==> src/rtl/kuuga_trace_buffer.sv <==
// Trace record capture FIFO with 32-bit beat serialiser and saturating drop statistics.
// Records are accepted only when a slot is free at the start of the cycle.
module kuuga_trace_buffer #(
    parameter int unsigned TRACE_WIDTH = 96,
    parameter int unsigned DEPTH       = 16,
    parameter int unsigned DROP_W      = 16
) (
    input  logic                     clk,
    input  logic                     rst_n,
    input  logic                     enable,
    input  logic                     trace_valid,
    input  logic [TRACE_WIDTH-1:0]   trace_data,
    output logic [31:0]              m_data,
    output logic                     m_valid,
    input  logic                     m_ready,
    output logic                     m_last,
    output logic [$clog2(DEPTH):0]   level,
    output logic                     overflow,
    output logic [DROP_W-1:0]        drop_count,
    input  logic                     clear_stats
);

    localparam int unsigned WORDS = TRACE_WIDTH / 32;
    localparam int unsigned IW    = (WORDS > 1) ? $clog2(WORDS) : 1;
    localparam int unsigned PW    = $clog2(DEPTH);
    localparam int unsigned LW    = PW + 1;

    typedef enum logic {StIdle, StSend} state_e;

    state_e                 state_q, state_d;
    logic [TRACE_WIDTH-1:0] mem [DEPTH];
    logic [TRACE_WIDTH-1:0] head;
    logic [PW-1:0]          wr_ptr_q, rd_ptr_q;
    logic [LW-1:0]          level_q, level_d;
    logic [IW-1:0]          idx_q, idx_d;
    logic                   overflow_q;
    logic [DROP_W-1:0]      drop_q;
    logic                   push, full, do_write, drop, hs, last_beat, pop;

    assign push      = enable & trace_valid;
    // Fullness is judged on the start-of-cycle level, so a same-cycle pop never makes room.
    assign full      = (level_q == LW'(DEPTH));
    assign do_write  = push & ~full;
    assign drop      = push & full;
    assign last_beat = (idx_q == IW'(WORDS - 1));
    assign hs        = (state_q == StSend) & m_ready;
    assign pop       = hs & last_beat;
    assign head      = mem[rd_ptr_q];

    assign level      = level_q;
    assign overflow   = overflow_q;
    assign drop_count = drop_q;

    always_comb begin
        level_d = level_q;
        if (do_write && !pop) begin
            level_d = level_q + LW'(1);
        end else if (!do_write && pop) begin
            level_d = level_q - LW'(1);
        end
    end

    always_comb begin
        idx_d = idx_q;
        if (state_q == StIdle) begin
            idx_d = '0;
        end else if (hs) begin
            idx_d = last_beat ? '0 : idx_q + IW'(1);
        end
    end

    always_ff @(posedge clk) begin
        if (do_write) begin
            mem[wr_ptr_q] <= trace_data;
        end
    end

    always_ff @(posedge clk or negedge rst_n) begin
        if (!rst_n) begin
            wr_ptr_q <= '0;
            rd_ptr_q <= '0;
            level_q  <= '0;
            idx_q    <= '0;
        end else begin
            if (do_write) begin
                wr_ptr_q <= wr_ptr_q + PW'(1);
            end
            if (pop) begin
                rd_ptr_q <= rd_ptr_q + PW'(1);
            end
            level_q <= level_d;
            idx_q   <= idx_d;
        end
    end

    always_ff @(posedge clk or negedge rst_n) begin
        if (!rst_n) begin
            overflow_q <= 1'b0;
            drop_q     <= '0;
        end else if (drop) begin
            // A drop coinciding with a clear restarts the count at one.
            overflow_q <= 1'b1;
            if (clear_stats) begin
                drop_q <= DROP_W'(1);
            end else if (drop_q != '1) begin
                drop_q <= drop_q + DROP_W'(1);
            end
        end else if (clear_stats) begin
            overflow_q <= 1'b0;
            drop_q     <= '0;
        end
    end

    always_ff @(posedge clk or negedge rst_n) begin
        if (!rst_n) begin
            state_q <= StIdle;
        end else begin
            state_q <= state_d;
        end
    end

    always_comb begin
        state_d = state_q;
        unique case (state_q)
            StIdle: if (level_q != '0) state_d = StSend;
            StSend: if (pop && level_d == '0) state_d = StIdle;
            default: state_d = StIdle;
        endcase
    end

    always_comb begin
        m_valid = 1'b0;
        m_last  = 1'b0;
        m_data  = '0;
        if (state_q == StSend) begin
            m_valid = 1'b1;
            m_last  = last_beat;
            m_data  = head[int'(idx_q) * 32 +: 32];
        end
    end

endmodule

==> config.mk <==
export PLATFORM = ihp-sg13g2
export DESIGN_NAME = kuuga_trace_buffer
export DESIGN_NICKNAME = d
export VERILOG_FILES = /design/src/rtl/kuuga_trace_buffer.sv
export SDC_FILE = /design/constraint.sdc
export NUM_CORES = 2
export LEC_CHECK = 0
export BUFFER_PORTS_ARGS = -buffer_cell sg13g2_buf_2
export CAP_MARGIN = 25
export CORE_ASPECT_RATIO = 0.75
export CORE_MARGIN = 18
export CORE_UTILIZATION = 35
export CTS_CLUSTER_SIZE = 7
export DETAILED_ROUTE_END_ITERATION = 16
export PLACE_DENSITY = 0.56
export SLEW_MARGIN = 20
export SYNTH_ARGS = -nofsm -noshare
export SYNTH_HDL_FRONTEND = slang
export SYNTH_SLANG_ARGS = --single-unit
==> constraint.sdc <==
create_clock -name clk -period 2.2 [get_ports clk]
set_clock_uncertainty 0.15 [all_clocks]
set_input_delay 0.22 -clock clk [delete_from_list [all_inputs] [get_ports clk]]
set_output_delay 0.22 -clock clk [all_outputs]
set_load 0.02 [all_outputs]
# After elaboration in Yosys (flattened, before gate mapping)
# Memory sizes are Yosys's and may differ from the RTL's.
# Cells that the tools add are included.
# Widths: inputs -> output; s select.
[op_classes]
muxes = 19
n_bitwise = 7
shift = 1
n_eq_ne = 4
addsub = 6
reduce_logical = 10
[op_table]
columns = ["operator", "count"]
rows = [
  ["$shiftx 96x8->32", 1],
  ["$mux 16", 4],
  ["$mux 32", 1],
  ["$add 16x1->16 const B", 1],
  ["$ne 16x16->1 const B", 1],
  ["$mux 5", 2],
  ["$add 4x1->4 const B", 2],
  ["$mux 1", 8],
  ["$mux 2", 3],
  ["$add 5x1->5 const B", 1],
  ["$and 1x1->1", 5],
  ["$eq 5x5->1 const B", 1],
  ["$logic_not 5->1", 1],
  ["$reduce_bool 5->1", 1],
  ["$sub 5x1->5 const B", 1],
  ["$reduce_bool 2->1", 2],
  ["$logic_and 1x1->1", 3],
  ["$add 2x1->2 const B", 1],
  ["$eq 2x2->1 const B", 1],
  ["$logic_not 1->1", 2],
  ["$ne 2x1->1 const B", 1],
  ["$not 1->1", 2],
  ["$pmux 1 s2", 1],
  ["$reduce_and 2->1", 1],
]
[totals]
mem_count = 1
inputBits = 102
register_bits = 33
output_inout_bits = 56
ramBits = 1536
[memory_table]
columns = ["memory", "depth", "word_bits", "read_ports", "rd_clocked_by_memory_dff", "wr", "line_no", "source"]
rows = [
  ["mem", 16, 96, 1, 0, 1, "31", "logic [TRACE_WIDTH-1:0] mem [DEPTH];"],
]

# Logic depth before layout (Yosys ltp)
[depth]
ltp_word = 11
ltp_mapped = 11

# Worst setup path before layout
# No wires, ideal clock.
[synth_timing]
path_kind = "register to output"
start = "register rd_ptr_q[0]"
end = "output port m_data[21]"
path_stages_with_launch = 8
path_slack_ns = 0.439
t_arrival_ns = 1.391
cell_sequence = "dfrbpq_1 buf_4 buf_4 buf_2 buf_2 mux4_1 a221oi_1 nand4_1"
[synth_between]
elab_chain_len = 3
[synth_rtl]
columns = ["element", "line_no", "source"]
rows = [
  ["start: declaration", "33", "logic [PW-1:0] wr_ptr_q, rd_ptr_q;"],
  ["start signal: assignment", "89", "rd_ptr_q <= rd_ptr_q + PW'(1);"],
  ["$mem_v2 16x96", "n/a", ""],
  ["$shiftx 96x8->32", "138", "m_data = head[int'(idx_q) * 32 +: 32];"],
  ["$mux 32", "135", "if (state_q == StSend) begin"],
  ["end: declaration", "13", "output logic [31:0] m_data,"],
]
# No other way between the ends.

# Worst setup path after layout
[layout_timing]
start = "register rd_ptr_q[0]"
end = "output port m_data[5]"
# The elaborated chain is that of the path after synthesis.

==> impl_metrics.env <==
export IMPL_p_int_mw=98.80
export IMPL_synth_area_per_cell_um2=27.56
export IMPL_path_buf_inv=8
export IMPL_ys_seq_elements=1569
export IMPL_critical_path_class="register to primary output"
export IMPL_p_seq_share_pct=46.7
export IMPL_final_fill_count=20930
export IMPL_avgRoutedWirePerCell_um=42.21
export IMPL_hold_ws_ns=0.1407
export IMPL_cts_buffers=306
export IMPL_critPathMaxStageDelay_ns=0.25
export IMPL_setup_tns_ns=-5.827
export IMPL_cp_max_fo=8
export IMPL_finalMaxSlewViolations=0
export IMPL_dp_slack_ns=-0.1810
export IMPL_status="complete, but fails checks"
export IMPL_design_area_um2=170300
export IMPL_setup_violations_final=32
export IMPL_vdd_ir_drop_worst_mv=17.62
export IMPL_tightest_slew_ns=0.4340
export IMPL_path_clk_slew_ns=0.02
export IMPL_p_sw_mw=28.05
export IMPL_swShare_pct=22.11
export IMPL_critPathCaptureType="primary output"
export IMPL_ios=158
export IMPL_die_area_um2=428600
export IMPL_dpl_hpwl_um=234900
export IMPL_drtAntennaViolNets=0
export IMPL_final_cell_mix="mux2_1 (1580), dfrbpq_1 (1562), tiehi (1536)"
export IMPL_comb_power_share_pct=27.7
export IMPL_rsz0062_at_grt="yes"
export IMPL_syn_area_um2=133800
export IMPL_violations="max-fanout violations, negative setup slack"
export IMPL_drtPass1Iterations=5
export IMPL_vias=44660
export IMPL_grt_first_pass_wirelength_um=439300
export IMPL_hold_violations=0
export IMPL_gp_congestion=0.4638
export IMPL_num_rows=141
export IMPL_ys_types=36
export IMPL_antenna_found_initial=10
export IMPL_cts_sinks=1569
export IMPL_power_share_clock_pct=25.6
export IMPL_start_util_pct=35.18
export IMPL_drive_above_1_share_pct=14.96
export IMPL_grt_pass1_vias=49400
export IMPL_clockBufferDepth=4
export IMPL_cp_slowest_cell="mux4_1"
export IMPL_tapCellCount=0
export IMPL_cap_violations=0
export IMPL_setup_slack_ns=-0.2975
export IMPL_hp_class="register to register"
export IMPL_dieWidth_um=750.0
export IMPL_core_um2=380400
export IMPL_synth_ff_type="dfrbpq_1"
export IMPL_postSynthCellCount=4856
export IMPL_start_kind="register"
export IMPL_drt_iter0_markers=1793
export IMPL_path_delay_family="buffers and inverters"
export IMPL_cts_root_buffer="buf_16"
export IMPL_dpl_instance_area_um2=148500
export IMPL_syn2layout_area_growth_pct=27.27
export IMPL_power_density_nw_per_um2=744.8
export IMPL_drc_errors=0
export IMPL_fin_crit_ns=2.498
export IMPL_crit_top_cell="buf_16"
export IMPL_fmax_ghz=0.4004
export IMPL_leakagePower_nw=14600
export IMPL_clock_latency_ns=0.45
export IMPL_fin_nets=7493
export IMPL_slew_headroom_pct=82.69
export IMPL_port_buffers=157
export IMPL_drt_wl_total_um=313400
export IMPL_yosysSeqAreaShare_pct=57.44
export IMPL_cts_tree="done"
export IMPL_final_common_cell="mux2_1"
export IMPL_min_period_over_period_pct=113.5
export IMPL_cts_htree_levels=6
export IMPL_die_height_um=571.5
export IMPL_critPathRequiredTime_ns=1.83
export IMPL_grt_total_usage_pct=9.159
export IMPL_overflow=0
export IMPL_drv_fanout=1
export IMPL_arrival_ns=2.13
export IMPL_crit_chain="buf_16 -> buf_16 -> buf_16 -> buf_16 -> buf_16 -> buf_16 -> mux4_1 -> a22oi_1 -> nand2_2 -> buf_8 -> or4_1 -> buf_8"
export IMPL_yosys_warnings=1
export IMPL_grt_max_degree=17
export IMPL_drt_vias_per_instance=6.015
-- final timing paths --
| path | end | startpoint | depth (start not counted) | slack, ns |
|---|---|---|---|---|
| setup / recovery | m_data[5] | rd_ptr_q[0] | 12 | -0.30 |
| max in group asynchronous | rd_ptr_q[1] | rst_n | 3 | 1.31 |
| hold / removal | wr_ptr_q[2] | wr_ptr_q[2] | 1 | 0.14 |
| setup reg to reg | mem[13][59] | level[3] | 9 | 0.20 |
| hold reg to reg | wr_ptr_q[2] | wr_ptr_q[2] | 1 | 0.14 |
| min in group asynchronous | wr_ptr_q[1] | rst_n | 2 | 0.20 |
-- logic make-up after synthesis --
family                 Yosys count  share of synthesized area [%]
other                            1                       0.005423
flip-flops                    1569                          57.44
buffers and inverters          574                          5.774
AO/OA/AOI/OAI                  306                          2.383
AND/OR/NAND/NOR                476                          3.335
XOR/XNOR                        14                         0.1519
multiplexers                  1916                          30.91
-- power by group through the flow --
stage	clock network (mW)	logic, mW	registers, mW
2_1_floorplan	0	22.0	57.8
3_3_place_gp	0	30.8	59.3
3_5_place_dp	0	31.0	59.6
4_1_cts	32.5	33.9	59.3
5_1_grt	33.7	37.6	60.1
6_report	32.4	35.2	59.2
-- per-stage QoR --
step	util, %	instances	power [mW]
CTS	44.28	7363	125.7
global route	44.77	7422	131.3
floorplan	-	6391	79.74
detailed placement	39.03	6882	90.54
finish	44.77	7424	126.9
global placement	39.03	6882	90.19
-- flip-flops by register name, summed over array words and instances, names as in the netlist --
register	cells
mem	1536
drop_count	16
level	5
rd_ptr_q	4
wr_ptr_q	4
idx_q	2
overflow	1
state_q	1
-- cells in the mapped netlist (13+ instances only) --
cell	number	area, µm²
a21o_1	13	165.1
mux4_1	331	12610
o21ai_1	116	1052
and3_1	13	165.1
buf_2	86	780.2
a221oi_1	27	391.9
mux2_1	1585	28760
buf_1	232	1684
a21oi_1	27	244.9
or2_1	22	199.6
buf_4	120	1742
buf_16	26	1179
dfrbpq_1	1569	76860
nand4_1	25	272.2
nor2_1	48	348.4
and2_1	17	154.2
nor3_1	30	272.2
inv_1	13	70.76
nand2b_1	121	1098
nand3_1	53	480.8
a22oi_1	123	1334
buf_8	96	2264
and4_1	15	217.7
nand2_1	80	580.6
-- per-layer routing --
metal / vias to the layer above / wire, µm / GRT usage, %
Metal1: 23020 / - / -
Metal2: 21170 / 152800 / 19.86
Metal3: 462 / 156400 / 16.89
Metal4: 16 / 4006 / 0.09131
Metal5: - / 91 / 0
-- cell type report --
cell class	count	area, µm²	share of cell area (%)
timing repair buffer	1252	17380	10.21
clock buffer	338	15330	9.002
antenna	2	10.89	0.006392
sequential	1569	76880	45.14
inverter	14	94.35	0.05540
multi-input combinational	2712	49470	29.05
tie	1536	11150	6.545
clock inverter	1	5.443	0.003196
-- what timing repair did --
action | 4_1_cts | 5_1_grt
hold buffers | 106 | 0
pin swaps | 90 | 77
endpoints found under the hold margin | 1234 | 0
gates resized for setup | 320 | 143
setup endpoints to repair | 33 | 65
setup buffers | 42 | 66
Power figures use the tool's default switching activity.
